$ cat src/rtl/mem_arbiter_pkg.sv
// mem_arbiter_pkg: shared widths, fetch funct3 and FSM state encoding for mem_arbiter.
package mem_arbiter_pkg;
  localparam int XLEN_DEF = 32;
  localparam logic [2:0] FUNCT3_LW = 3'b010;
  typedef enum logic [1:0] {
    IDLE      = 2'd0,
    INST_BUSY = 2'd1,
    DATA_BUSY = 2'd2,
    DONE      = 2'd3
  } state_e;
endpackage

$ cat src/rtl/mem_arbiter.sv
// mem_arbiter: shares one memory port between instruction fetch and data access, data first.
// Define MEM_ARB_FAIR_EN to bound instruction starvation to STARVE_MAX consecutive data grants.
module mem_arbiter
  import mem_arbiter_pkg::*;
#(
  parameter int XLEN = XLEN_DEF
`ifdef MEM_ARB_FAIR_EN
  , parameter int STARVE_MAX = 4
`endif
) (
  input  logic            i_clk,
  input  logic            i_rst_n,
  input  logic            i_inst_req,
  input  logic [XLEN-1:0] i_inst_addr,
  output logic            or_inst_ack,
  output logic [XLEN-1:0] or_inst_data,
  input  logic            i_data_req,
  input  logic [XLEN-1:0] i_data_addr,
  input  logic [XLEN-1:0] i_data_wdata,
  input  logic [2:0]      i_data_funct3,
  input  logic            i_data_we,
  output logic            or_data_ack,
  output logic [XLEN-1:0] or_data_rdata,
  output logic            or_mem_req,
  output logic [XLEN-1:0] or_mem_addr,
  output logic [XLEN-1:0] or_mem_wdata,
  output logic [2:0]      or_mem_funct3,
  output logic            or_mem_we,
  input  logic            i_mem_ack,
  input  logic [XLEN-1:0] i_mem_rdata
);
  state_e            state_q, state_d;
  logic              mem_req_q, mem_req_d;
  logic [XLEN-1:0]   mem_addr_q, mem_addr_d;
  logic [XLEN-1:0]   mem_wdata_q, mem_wdata_d;
  logic [2:0]        mem_funct3_q, mem_funct3_d;
  logic              mem_we_q, mem_we_d;
  logic              inst_ack_q, inst_ack_d;
  logic [XLEN-1:0]   inst_data_q, inst_data_d;
  logic              data_ack_q, data_ack_d;
  logic [XLEN-1:0]   data_rdata_q, data_rdata_d;
  logic              inst_first;
  logic              grant_data;
  logic              grant_inst;

  assign grant_data = i_data_req && !(i_inst_req && inst_first);
  assign grant_inst = i_inst_req && !grant_data;

`ifdef MEM_ARB_FAIR_EN
  localparam int CW = $clog2(STARVE_MAX + 1);
  logic [CW-1:0] starve_q, starve_d;

  assign inst_first = starve_q == CW'(STARVE_MAX);

  // Counts data grants that overtook a waiting fetch; saturates at STARVE_MAX.
  always_comb begin
    starve_d = starve_q;
    if (state_q == IDLE && grant_inst)
      starve_d = '0;
    else if (state_q == IDLE && grant_data && i_inst_req && !inst_first)
      starve_d = starve_q + 1'b1;
  end

  always_ff @(posedge i_clk) begin
    if (!i_rst_n) starve_q <= '0;
    else          starve_q <= starve_d;
  end
`else
  assign inst_first = 1'b0;
`endif

  always_comb begin
    state_d      = state_q;
    mem_req_d    = mem_req_q;
    mem_addr_d   = mem_addr_q;
    mem_wdata_d  = mem_wdata_q;
    mem_funct3_d = mem_funct3_q;
    mem_we_d     = mem_we_q;
    inst_ack_d   = 1'b0;
    inst_data_d  = inst_data_q;
    data_ack_d   = 1'b0;
    data_rdata_d = data_rdata_q;
    case (state_q)
      IDLE: begin
        if (grant_data) begin
          state_d      = DATA_BUSY;
          mem_req_d    = 1'b1;
          mem_addr_d   = i_data_addr;
          mem_wdata_d  = i_data_wdata;
          mem_funct3_d = i_data_funct3;
          mem_we_d     = i_data_we;
        end else if (grant_inst) begin
          state_d      = INST_BUSY;
          mem_req_d    = 1'b1;
          mem_addr_d   = i_inst_addr;
          mem_wdata_d  = '0;
          mem_funct3_d = FUNCT3_LW;
          mem_we_d     = 1'b0;
        end
      end
      INST_BUSY, DATA_BUSY: begin
        if (i_mem_ack) begin
          state_d   = DONE;
          mem_req_d = 1'b0;
          if (state_q == INST_BUSY) begin
            inst_ack_d  = 1'b1;
            inst_data_d = i_mem_rdata;
          end else begin
            data_ack_d   = 1'b1;
            data_rdata_d = mem_we_q ? data_rdata_q : i_mem_rdata;
          end
        end
      end
      default: state_d = IDLE;
    endcase
  end

  always_ff @(posedge i_clk) begin
    if (!i_rst_n) begin
      state_q      <= IDLE;
      mem_req_q    <= 1'b0;
      mem_addr_q   <= '0;
      mem_wdata_q  <= '0;
      mem_funct3_q <= '0;
      mem_we_q     <= 1'b0;
      inst_ack_q   <= 1'b0;
      inst_data_q  <= '0;
      data_ack_q   <= 1'b0;
      data_rdata_q <= '0;
    end else begin
      state_q      <= state_d;
      mem_req_q    <= mem_req_d;
      mem_addr_q   <= mem_addr_d;
      mem_wdata_q  <= mem_wdata_d;
      mem_funct3_q <= mem_funct3_d;
      mem_we_q     <= mem_we_d;
      inst_ack_q   <= inst_ack_d;
      inst_data_q  <= inst_data_d;
      data_ack_q   <= data_ack_d;
      data_rdata_q <= data_rdata_d;
    end
  end

  assign or_mem_req    = mem_req_q;
  assign or_mem_addr   = mem_addr_q;
  assign or_mem_wdata  = mem_wdata_q;
  assign or_mem_funct3 = mem_funct3_q;
  assign or_mem_we     = mem_we_q;
  assign or_inst_ack   = inst_ack_q;
  assign or_inst_data  = inst_data_q;
  assign or_data_ack   = data_ack_q;
  assign or_data_rdata = data_rdata_q;
endmodule

$ cat config.mk
export PLATFORM = asap7
export DESIGN_NAME = mem_arbiter
export DESIGN_NICKNAME = d
export VERILOG_FILES = /design/src/rtl/mem_arbiter_pkg.sv /design/src/rtl/mem_arbiter.sv
export SDC_FILE = /design/constraint.sdc
export NUM_CORES = 1
export LEC_CHECK = 0
export BUFFER_PORTS_ARGS = -buffer_cell BUFx2_ASAP7_75t_R
export CAP_MARGIN = 20
export CORE_ASPECT_RATIO = 0.6
export CORE_MARGIN = 1
export CORE_UTILIZATION = 45
export CORNER = BC
export CTS_CLUSTER_DIAMETER = 40
export DETAILED_ROUTE_END_ITERATION = 7
export HOLD_SLACK_MARGIN = 12.0
export PLACE_DENSITY = 0.78
export SLEW_MARGIN = 20
export SYNTH_ARGS = -nofsm -noshare
export SYNTH_HDL_FRONTEND = slang
export SYNTH_SLANG_ARGS = --single-unit
$ cat constraint.sdc
# times in ps, capacitances in fF
create_clock -name i_clk -period 190 [get_ports i_clk]
set_clock_uncertainty 15 [all_clocks]
set_input_delay 28.5 -clock i_clk [delete_from_list [all_inputs] [get_ports i_clk]]
set_output_delay 28.5 -clock i_clk [all_outputs]
set_load 5 [all_outputs]
# Word-level counts from Yosys, hierarchy flattened
# Index checks and enable logic that the tools add are counted.
# Widths: inputs -> output; s select.
# totals
reg_bits	137
out_inout_bits	135
# classes
mux	18
eq_ne	4
bitwise_logic	2
n_reduce_logical	12
# ops
op	count
$mux 32	4
$reduce_and 3->1	3
$mux 1	7
$mux 2	3
$mux 3	2
$pmux 2 s2	1
$reduce_and 2->1	2
$reduce_and 4->1	1
$reduce_bool 2->1	2
$ne 3x3->1 const B	1
$eq 2x1->1 const B	1
$eq 2x2->1 const B	1
$logic_not 2->1	1
$ne 2x2->1 const B	1
$not 1->1	2
$pmux 1 s2	1
$reduce_or 2->1	1
$logic_and 1x1->1	1
$logic_not 1->1	1

# Logic depth before layout (Yosys ltp)
# Gate-level depths: netlist of the first run.
# logic_depth
word_depth	5
depth_mapped	7
mapped_depth_nobuf	4

# Worst setup path after synthesis of the first run
# OpenSTA, ideal clock, no wires.
# synth_timing
path_type	register to register
start	register state_q[0]
end	register data_rdata_q[10], in the netlist or_data_rdata[10]
t_arrival_ps	153.9
setup_slack_ps	6.0
path_buffers	2
stages_incl_launch_ff	7
period_less_slack_ps	184.0
path_cell_list	DFFHQNx1 INVx1 OR4x1 BUFx6f BUFx6f NAND2x1 OA211x2
# synth_between
elab_chain_len	3
elab_cells_between_ends	5
classes_between	eq/ne (2); bitwise (1); reduce/logical (2)
# synth_rtl
item	line	source
start, declared	mem_arbiter.sv:32	state_e state_q, state_d;
start signal, assigned	mem_arbiter.sv:131	state_q <= state_d;
$eq 2x1->1 or $eq 2x2->1 (tied branches)	mem_arbiter.sv:83, mem_arbiter.sv:105	
$reduce_or 2->1 or $not 1->1 (tied branches)	--	
$reduce_and 4->1 (no line) (*)	--	
end signal, assigned	mem_arbiter.sv:140	data_rdata_q <= data_rdata_d;
end, declared	mem_arbiter.sv:41	logic [XLEN-1:0] data_rdata_q, data_rdata_d;
# Every way passes the cells marked *; elsewhere a longest branch is shown, timed or not.
# A chain may end at the register's enable or synchronous reset.

# Worst setup path in the final report of the first run
# layout_timing
start	register state_q[0]
end	register mem_wdata_q[5], in the netlist or_mem_wdata[5]
# layout_between
elab_chain_len	2
# layout_rtl
item	line	source
$logic_not 2->1	mem_arbiter.sv:83	case (state_q)
$reduce_and 2->1 (no line)	--	
end signal, assigned	mem_arbiter.sv:134	mem_wdata_q <= mem_wdata_d;
end, declared	mem_arbiter.sv:35	logic [XLEN-1:0] mem_wdata_q, mem_wdata_d;
# No other way between the ends.

==> results of run 1 <==
[worst max-delay path, stage by stage, from the launching register on]
cell	delay, ps
DFFHQNx1	42
BUFx3	16
AND2x4	14
OAI21x1	12
BUFx6f	21
BUFx6f	19
AO32x1	25
AND2x2	16
[power groups by stage]
stage	Combinational (mW)	Sequential, mW	Clock [mW]
floorplan	0.536	1.31	0
global placement	0.720	1.32	0
detailed placement	0.725	1.32	0
CTS	0.828	1.28	1.25
global route	0.989	1.29	1.28
finish	0.956	1.29	1.25
[Yosys cell counts]
master	n	area share [%]
AND2x4	1	0.17
BUFx4f	1	0.14
BUFx12f	1	0.31
AOI21x1	1	0.14
BUFx2	34	2.9
BUFx6f	12	2.0
OR3x1	1	0.10
AND3x1	2	0.20
AOI221x1	1	0.24
AO32x1	35	4.8
INVx1	142	7.3
OAI21x1	1	0.14
NOR2x1	1	0.10
AO221x1	1	0.17
DFFHQNx1	137	47
OR4x1	1	0.12
BUFx3	6	0.61
AO21x1	35	3.6
XOR2x2	1	0.19
AND2x2	69	7.1
NAND2x1	96	9.8
OA211x2	96	13
[cell type report]
cell class / count / share of cell area (%)
clock buffers: 22 / 3.27
clock inverters: 10 / 1.38
inverters: 142 / 4.39
multi-input cells: 342 / 24.1
flip-flops and latches: 137 / 28.3
well taps: 78 / 1.61
repair buffers: 697 / 36.9
[per-layer routing]
metal	vias to the layer above	global-route usage, %
M1	3509	-
M2	4649	24.9
M4	171	7.11
M6	0	0
M5	2	3.27
M3	887	21.9
M7	-	0
[per-stage QoR]
step | TNS (ps) | area (µm²) | std cells
floorplan | 0 | 85.4 | 675
global placement | 0 | 106 | 997
detailed placement | 0 | 106 | 997
CTS | 0 | 127 | 1236
global route | -5.58 | 141 | 1428
finish | 0 | 141 | 1428
[cells by family after synthesis]
| group | synth area share [%] |
|---|---|
| XOR/XNOR | 0.188 |
| buffers and inverters | 13.3 |
| AND/OR/NAND/NOR | 17.6 |
| flip-flops | 46.8 |
| AO/OA/AOI/OAI | 22.2 |
[state kept, by name (all words and copies together) (netlist names)]
register	cells
or_mem_wdata	32
or_data_ack	1
state_q	2
or_inst_data	32
or_mem_we	1
or_mem_req	1
or_inst_ack	1
or_mem_funct3	3
or_mem_addr	32
or_data_rdata	32
[repair_timing]
| action | in CTS | in global routing |
|---|---|---|
| hold endpoints to repair | 137 | 60 |
| setup buffers | 0 | 3 |
| gates resized for setup | 0 | 3 |
| hold buffers | 207 | 188 |
| endpoints found under the setup margin | 0 | 18 |
[worst paths after layout]
| path | from | to | slack (ps) | depth (start not counted) |
|---|---|---|---|---|
| worst max register to register | state_q[0] | or_mem_wdata[5] | 3 | 7 |
| worst min-delay path | i_rst_n | or_data_rdata[30] | 14 | 4 |
| worst max-delay path | state_q[0] | or_mem_wdata[5] | 3 | 7 |
| worst min register to register | or_mem_wdata[25] | or_mem_wdata[25] | 41 | 3 |
==> summary.md, run 1 <==
| Metric | Value |
|---|---|
| Final Hold Viols | 0 |
| H-tree depth | 4 |
| Root Buffer | BUFx4 |
| MaxCap Viol Count | 0 |
| Die W | 19.8 µm |
| Buffers on Ports | 271 |
| Worst-path fanout max | 15 |
| Post-synthesis cell type count | 22 |
| Total gr overflow | 0 |
| Period minus WS final | 187 ps |
| Clk slew on worst S/H paths | 13 ps |
| Seq pwr share | 36.8% |
| VDD IR max | 11,300 µV |
| Seq cells post-synth | 137 |
| GPL Wtd Cong | 0.558 |
| Final Setup Violations | 0 |
| Antenna cells | 0 |
| Drt wl/cell | 2.01 µm |
| Worst slew pin tran | 88.1 ps |
| Syn avg cell area | 0.127 µm² |
| M3 wire len | 1400 µm |
| P per Cell Area | 24,700 nW/µm² |
| CTS Buf Count | 17 |
| Synth Instances | 675 |
| Clk sink count | 137 |
| Clock Tree Buf Depth | 2 |
| Layout Nets | 1,474 |
| Most common cell after layout, fill and taps aside | BUFx2 |
| IO Count | 272 |
| Worst EP arrival | 230 ps |
| Final period utilization | 98.5% |
| FILL cells | 743 |
| Crit path kind | flop to flop |
| Initial Utilization | 45.8% |
| Internal cell power | 2.45 mW |
| Worst slew margin | 72.5% |
| Tot Pwr | 3.49 mW |
| Register area | 40.0 µm² |
| Critical Path Start Type | flop |
| Detail Placement HPWL | 1540 µm |
| Die area | 251 µm² |
| Worst skew pair latency | 60 ps |
| Layout cell share with drive strength beyond 1 | 66.6% |
| Critical path required time | 233 ps |
| Largest net degree at the start of global routing | 63 |
| Ys Warns | 1 |
| DRC | 0 |
| P_sw | 1.04 mW |
| Row count | 39 |
| Footprint of the multi-input gates | 34.1 µm² |
| Number of routed nets with antenna violations | 0 |
| Pre-CTS setup slack | 4.87 ps |
| Syn nets | 812 |
| First-pass GRT wire length | 3780 µm |
| Core Util, Final | 75.8% |
| Core area | 187 µm² |
| M4 routed WL | 425 µm |
| Status | complete, no violations |
| GRT Total Usage | 11.6% |
| Final-report max-slew violation count | 0 |
| RSZ-0062 raised after global routing | true |
| Post-synthesis sequential area ratio | 46.8% |
| Vias in the first global route | 7,704 |
| Max Clock Freq | 5.34 GHz |
| Vias | 9,218 |
| DR iter-0 viols | 251 |
| Vias per cell | 6.46 |
| Net Sw Frac | 29.9% |
| CP endpoint kind | flop |
| First-pass DRT Iterations | 5 |
| WL M2 | 922 µm |
| Worst path setup slack after routing | 2.83 ps |
| Most frequent cells in the layout | BUFx2, INVx1, DFFHQNx1 |
| Combinational share of power | 27.4% |
| Total wire length | 2870 µm |
| Synth Cell Area | 85.4 µm² |
| CTS tree | done |
| Pleak | 89.5 nW |
| Fin Hold WS | 14.5 ps |
| Synthesis-to-layout area growth | 65.6% |
| Die Y | 12.7 µm |
| Worst min-delay path class | input pin to flop |
| Clock power share | 35.8% |
(Power assumes the default switching activity.)
==> run 2: changes to the inputs <==
--- a/config.mk
+++ b/config.mk
@@ -14,7 +14,7 @@
 export CTS_CLUSTER_DIAMETER = 40
 export DETAILED_ROUTE_END_ITERATION = 7
 export HOLD_SLACK_MARGIN = 12.0
-export PLACE_DENSITY = 0.78
+export PLACE_DENSITY_LB_ADDON = 0.3
 export SLEW_MARGIN = 20
 export SYNTH_ARGS = -nofsm -noshare
 export SYNTH_HDL_FRONTEND = slang
==> summary.md, run 2 (synthesis gave the netlist of run 1 again) <==
| Metric | Value |
|---|---|
| Die area | 251 µm² (unchanged) |
| Design Area, Final | 138 µm² (-2.3%) |
| Status | complete, no violations |
| FILL cells | 813 (+9.4%) |
| Crit-path cells | INVx1, OR4x2, BUFx6f, NAND2x1, OA211x2 |
| Total gr overflow | 0 (unchanged) |
| Combinational share of power | 27.4% (about the same) |
| IO Count | 272 (unchanged) |
| Root Buffer | BUFx4 |
| Most common cell after layout, fill and taps aside | BUFx2 |
| CP max-delay cell | DFFHQNx2 |
| Pleak | 86.4 nW (-3.5%) |
| Period minus WS final | 187 ps (+0.0365 ps) |
| Worst EP arrival | 225 ps (-5 ps) |
| Register area | 40.0 µm² (unchanged) |
| Clock power share | 34.2% (-1.6 points) |
| Core Util, Final | 74.1% (-1.8 points) |
| Most frequent cells in the layout | BUFx2, INVx1, DFFHQNx1 |
| Layout Nets | 1,445 (-2.0%) |
| Critical Path Start | state_q[0] |
| GRT Total Usage | 10.9% (-0.71 points) |
| Delay-heaviest family, CP | simple AND/OR/NAND/NOR gates |
| Post-route setup TNS | 0 ps (unchanged) |
| P per Cell Area | 24,200 nW/µm² (-2.0%) |
| VDD IR max | 9540 µV (-15%) |
| Fin Hold WS | 15.0 ps (+0.505 ps) |
| Final Setup Violations | 0 (unchanged) |
| DR iter-0 viols | 256 (+2.0%) |
| Net Sw Frac | 30.6% (+0.74 points) |
| CP max stage delay | 49 ps (+7 ps) |
| Row count | 39 (unchanged) |
| CTS tree | done |
| Total wire length | 2630 µm (-8.1%) |
| Area of placed instances | 105 µm² (-0.66%) |
| Worst path setup slack after routing | 2.79 ps (-0.0365 ps) |
| H-tree depth | 4 (unchanged) |
| Final period utilization | 98.5% (about the same) |
| CTS Buf Count | 17 (unchanged) |
| Worst slew pin tran | 89.4 ps (+1.31 ps) |
| Seq pwr share | 38.4% (+1.6 points) |
| Clock Tree Buf Depth | 2 (unchanged) |
| Vias | 8,708 (-5.5%) |
| Worst slew margin | 72.1% (-0.41 points) |
| Antenna cells | 0 (unchanged) |
| Max Clock Freq | 5.34 GHz (about the same) |
| RR Startpoint | state_q[0] |
| GPL Wtd Cong | 0.559 (+0.32%) |
| MaxCap Viol Count | 0 (unchanged) |
| Buffers on Ports | 271 (unchanged) |
| Drt wl/cell | 1.88 µm (-6.2%) |
| DRC | 0 (unchanged) |
| Synthesis-to-layout area growth | 61.7% |
| Footprint of the multi-input gates | 34.1 µm² (unchanged) |
| Vias in the first global route | 7,430 (-3.6%) |
| Final Hold Viols | 0 (unchanged) |
| Clk slew on worst S/H paths | 12 ps (about the same) |
| Worst-path fanout max | 28 (+13) |
| First-pass GRT wire length | 3540 µm (-6.2%) |
| Pre-CTS setup slack | -0.816 ps (-5.68 ps) |
| P_sw | 1.02 mW (-1.9%) |
| Die Y | 12.7 µm (unchanged) |
| Detail Placement HPWL | 1470 µm (-4.4%) |
| Die W | 19.8 µm (unchanged) |
| Critical path required time | 228 ps (-5 ps) |
| Number of routed nets with antenna violations | 0 (unchanged) |
| Vias per cell | 6.22 (-3.6%) |
| Worst min-delay path class | input pin to flop |
| Layout cell share with drive strength beyond 1 | 65.9% (-0.73 points) |
| Largest net degree at the start of global routing | 60 (-4.8%) |
| CP bufs+invs | 2 (-1) |
| Setup bufs post-CTS | 0 (unchanged) |
| Final-report max-slew violation count | 0 (unchanged) |
| Clk sink count | 137 (unchanged) |
| Internal cell power | 2.32 mW (-5.3%) |
| Crit path kind | flop to flop |
| Critical Path Start Type | flop |
| Min-delay src | i_data_wdata[17] |
| Core area | 187 µm² (unchanged) |
| Initial Utilization | 45.8% (unchanged) |
| First-pass DRT Iterations | 4 (-1) |
| Worst skew pair latency | 61 ps (about the same) |
| CP endpoint kind | flop |
-- run 2: timing repair --
action,4_1_cts,5_1_grt
setup endpoints to repair,0,33
hold buffers,206,170
resized for setup,0,2
hold endpoints to repair,137,60
-- run 2: worst paths after layout --
check | end | depth (start not counted) | slack, ps
hold / removal | or_mem_wdata[17] | 6 | 15
setup / recovery | or_data_rdata[27] | 5 | 3
hold reg to reg | or_mem_wdata[9] | 3 | 41
setup reg to reg | or_data_rdata[27] | 5 | 3
-- run 2: area by class of cell --
type / count / share of cell area [%]
Multi-Input combinational cell: 342 / 24.7
Sequential cell: 137 / 28.9
Clock inverter: 13 / 1.42
Tap cell: 78 / 1.65
Timing Repair Buffer: 668 / 36.0
Clock buffer: 19 / 2.81
Inverter: 142 / 4.50
-- run 2: stage by stage --
stage	instances	total power, mW
6_report	1399	3.34
5_1_grt	1399	3.42
4_1_cts	1229	3.25
3_5_place_dp	991	2.03
3_3_place_gp	991	2.02
2_1_floorplan	675	1.84
-- run 2: layer usage --
metal | part of all wire [%] | wire [µm] | vias to the layer above | track usage [%]
M3 | 47 | 1240 | 697 | 19.2
M5 | 5.4 | 143 | 4 | 4.11
M1 | - | - | 3451 | -
M6 | 0 | 0 | 0 | 0
M2 | 34 | 889 | 4386 | 24.5
M7 | 0 | 0 | - | 0
M4 | 14 | 360 | 170 | 6.29
-- run 2: worst register-to-register path, stage delays in order (launching register included) --
cell and delay, ps:
DFFHQNx2 49, INVx1 12, OR4x2 36, BUFx6f 20, NAND2x1 28, OA211x2 21
-- run 2: power by group through the flow --
stage	logic [mW]	clock network (mW)	registers, mW
2_1_floorplan	0.536	0	1.31
3_3_place_gp	0.709	0	1.32
3_5_place_dp	0.713	0	1.31
4_1_cts	0.815	1.15	1.28
5_1_grt	0.950	1.19	1.29
6_report	0.916	1.14	1.28
==> run 3: changes to the inputs <==
--- a/config.mk
+++ b/config.mk
@@ -5,7 +5,7 @@
 export SDC_FILE = /design/constraint.sdc
 export NUM_CORES = 1
 export LEC_CHECK = 0
-export BUFFER_PORTS_ARGS = -buffer_cell BUFx2_ASAP7_75t_R
+export BUFFER_PORTS_ARGS = -buffer_cell BUFx4_ASAP7_75t_R
 export CAP_MARGIN = 20
 export CORE_ASPECT_RATIO = 0.6
 export CORE_MARGIN = 1
==> summary.md, run 3 (synthesis gave the netlist of run 1 again) <==
| Metric | Value |
|---|---|
| FILL cells | 738 (-9.2%) |
| Crit path kind | flop to flop |
| Final period utilization | 102% (+3.0 points) |
| Worst Hold End | or_mem_addr[31] |
| Period minus WS final | 193 ps (+5.67 ps) |
| GRT Total Usage | 11.3% (+0.38 points) |
| Number of routed nets with antenna violations | 0 (unchanged) |
| Total gr overflow | 0 (unchanged) |
| Buffers on Ports | 271 (unchanged) |
| Synthesis-to-layout area growth | 71.6% |
| Worst-path fanout max | 20 (-29%) |
| Drt wl/cell | 1.93 µm (+2.4%) |
| Min-delay src | i_data_addr[31] |
| First-pass GRT wire length | 3670 µm (+3.4%) |
| Clock Tree Buf Depth | 2 (unchanged) |
| Final-report max-slew violation count | 0 (unchanged) |
| IO Count | 272 (unchanged) |
| Clk sink count | 137 (unchanged) |
| Total wire length | 2680 µm (+1.9%) |
| Internal reg-to-reg setup slack | -3 ps (-6 ps) |
| Vias | 8,702 (-0.069%) |
| Hold depth | 5 (-1) |
| First-pass DRT Iterations | 4 (unchanged) |
| Most common cell after layout, fill and taps aside | BUFx2 |
| CTS tree | done |
| Layout cell share with drive strength beyond 1 | 65.7% (-0.18 points) |
| CTS Buf Count | 17 (unchanged) |
| Failing checks | negative setup slack |
| Initial Utilization | 45.8% (unchanged) |
| GPL Wtd Cong | 0.561 (+0.21%) |
| Pleak | 96.6 nW (+12%) |
| CP bufs+invs | 2 (unchanged) |
| Status | complete, but fails checks |
| Final Setup Violations | 17 (+17) |
| Worst slew margin | 78.6% (+6.5 points) |
| Worst path setup slack after routing | -2.88 ps (-5.67 ps) |
| Largest net degree at the start of global routing | 39 (-35%) |
| Worst r2r dst | or_mem_wdata[11] |
| Critical path required time | 232 ps (+4 ps) |
| Worst slew pin tran | 68.5 ps (-20.9 ps) |
| Most frequent cells in the layout | BUFx2, BUFx4, INVx1 |
| Worst min-delay path class | input pin to flop |
| Row count | 39 (unchanged) |
| Die area | 251 µm² (unchanged) |
| Levels on crit path | 6 (+1) |
| Final Hold Viols | 0 (unchanged) |
| Crit-path cells | AND2x4, OAI21x1, BUFx3, AO32x1, BUFx2, AND2x2 |
| Antenna cells | 0 (unchanged) |
| RSZ-0062 raised after global routing | true |
| DR iter-0 viols | 247 (-3.5%) |
| Worst EP arrival | 235 ps (+9 ps) |
| Layout Nets | 1,438 (-0.48%) |
| RR Startpoint | state_q[0] |
| Clk slew on worst S/H paths | 13 ps (about the same) |
| H-tree depth | 4 (unchanged) |
| Vias in the first global route | 7,597 (+2.2%) |
| Worst skew pair latency | 62 ps (about the same) |
| DRC | 0 (unchanged) |
| CP endpoint kind | flop |
| CP max stage delay | 48 ps (about the same) |
| Core area | 187 µm² (unchanged) |
| Cells on worst reg2reg path | 6 (+1) |
| Max Clock Freq | 5.18 GHz (-2.9%) |
| Core Util, Final | 78.6% (+4.5 points) |
| Root Buffer | BUFx4 |
| Die W | 19.8 µm (unchanged) |
| Setup bufs post-CTS | 0 (unchanged) |
| P per Cell Area | 24,600 nW/µm² (+1.8%) |
| Detail Placement HPWL | 1530 µm (+3.7%) |
| VDD IR max | 10,700 µV (+12%) |
| CP max-delay cell | DFFHQNx1 |
| MaxCap Viol Count | 0 (unchanged) |
| Tot Pwr | 3.61 mW (+8.0%) |
| Delay-heaviest family, CP | flip-flops |
| Vias per cell | 6.25 (+0.43%) |
| Critical Path Start Type | flop |
| Die Y | 12.7 µm (unchanged) |
run 3: cell count changes in the layout (fill, tap and decap cells not counted), sizes merged:
cell  change
BUF       -4
INV       -3
run 3: report_power, final:
group / switching [mW] / total, mW / internal [mW]
logic: 0.449 / 1.01 / 0.563
registers: 0.0600 / 1.28 / 1.22
clock network: 0.521 / 1.31 / 0.792
run 3: what timing repair did:
item / in CTS / in global routing
setup endpoints to repair: 0 / 39
gates resized for setup: 0 / 5
endpoints found under the hold margin: 137 / 58
hold buffers: 207 / 158
run 3: stage by stage:
stage | instance area, µm² | TNS, ps | hold WS [ps] | std cells | setup slack (ps)
after floorplan | 85.4 | 0 | 18.3 | 675 | 5.95
after global placement | 113 | 0 | 27.4 | 995 | 4.41
after detailed placement | 113 | 0 | 27.5 | 995 | 3.20
after CTS | 135 | 0 | -16.3 | 1234 | 3.28
after global routing | 147 | -102 | 10.4 | 1392 | -5.41
final | 147 | -20.3 | 13.0 | 1392 | -2.88
run 3: layer usage:
layer  global-route usage (%)  share of wire (%)  routed length (µm)
M5                       3.47                4.5                 121
M7                          0                  0                   0
M4                       6.97                 14                 376
M3                       21.1                 48                1290
M6                          0                  0                   0
M2                       24.2                 33                 894
run 3: worst max-delay path by stage:
stage                    start                 to  slack [ps]
global placement    state_q[0]  or_data_rdata[20]           4
detailed placement  state_q[0]  or_data_rdata[20]           3
global route        state_q[1]    or_inst_data[8]          -5
CTS                 state_q[0]   or_mem_wdata[31]           3
floorplan           state_q[0]  or_data_rdata[10]           6
finish              state_q[0]   or_mem_wdata[11]          -3
run 3: final cells by class:
cell class	count	area (µm²)	area share, %
clock buffer	22	4.99	3.40
clock inverter	10	1.72	1.17
inverter	142	6.21	4.24
multi-input combinational	342	34.2	23.3
sequential	137	39.9	27.3
tap	78	2.27	1.55
timing repair buffer	661	57.2	39.0
run 3: tightest hold or removal path: cells and delay by family:
family / cells / cell delay, ps
AO/OA/AOI/OAI: 2 / 33
AND/OR/NAND/NOR: 1 / 13
buffers and inverters: 2 / 28
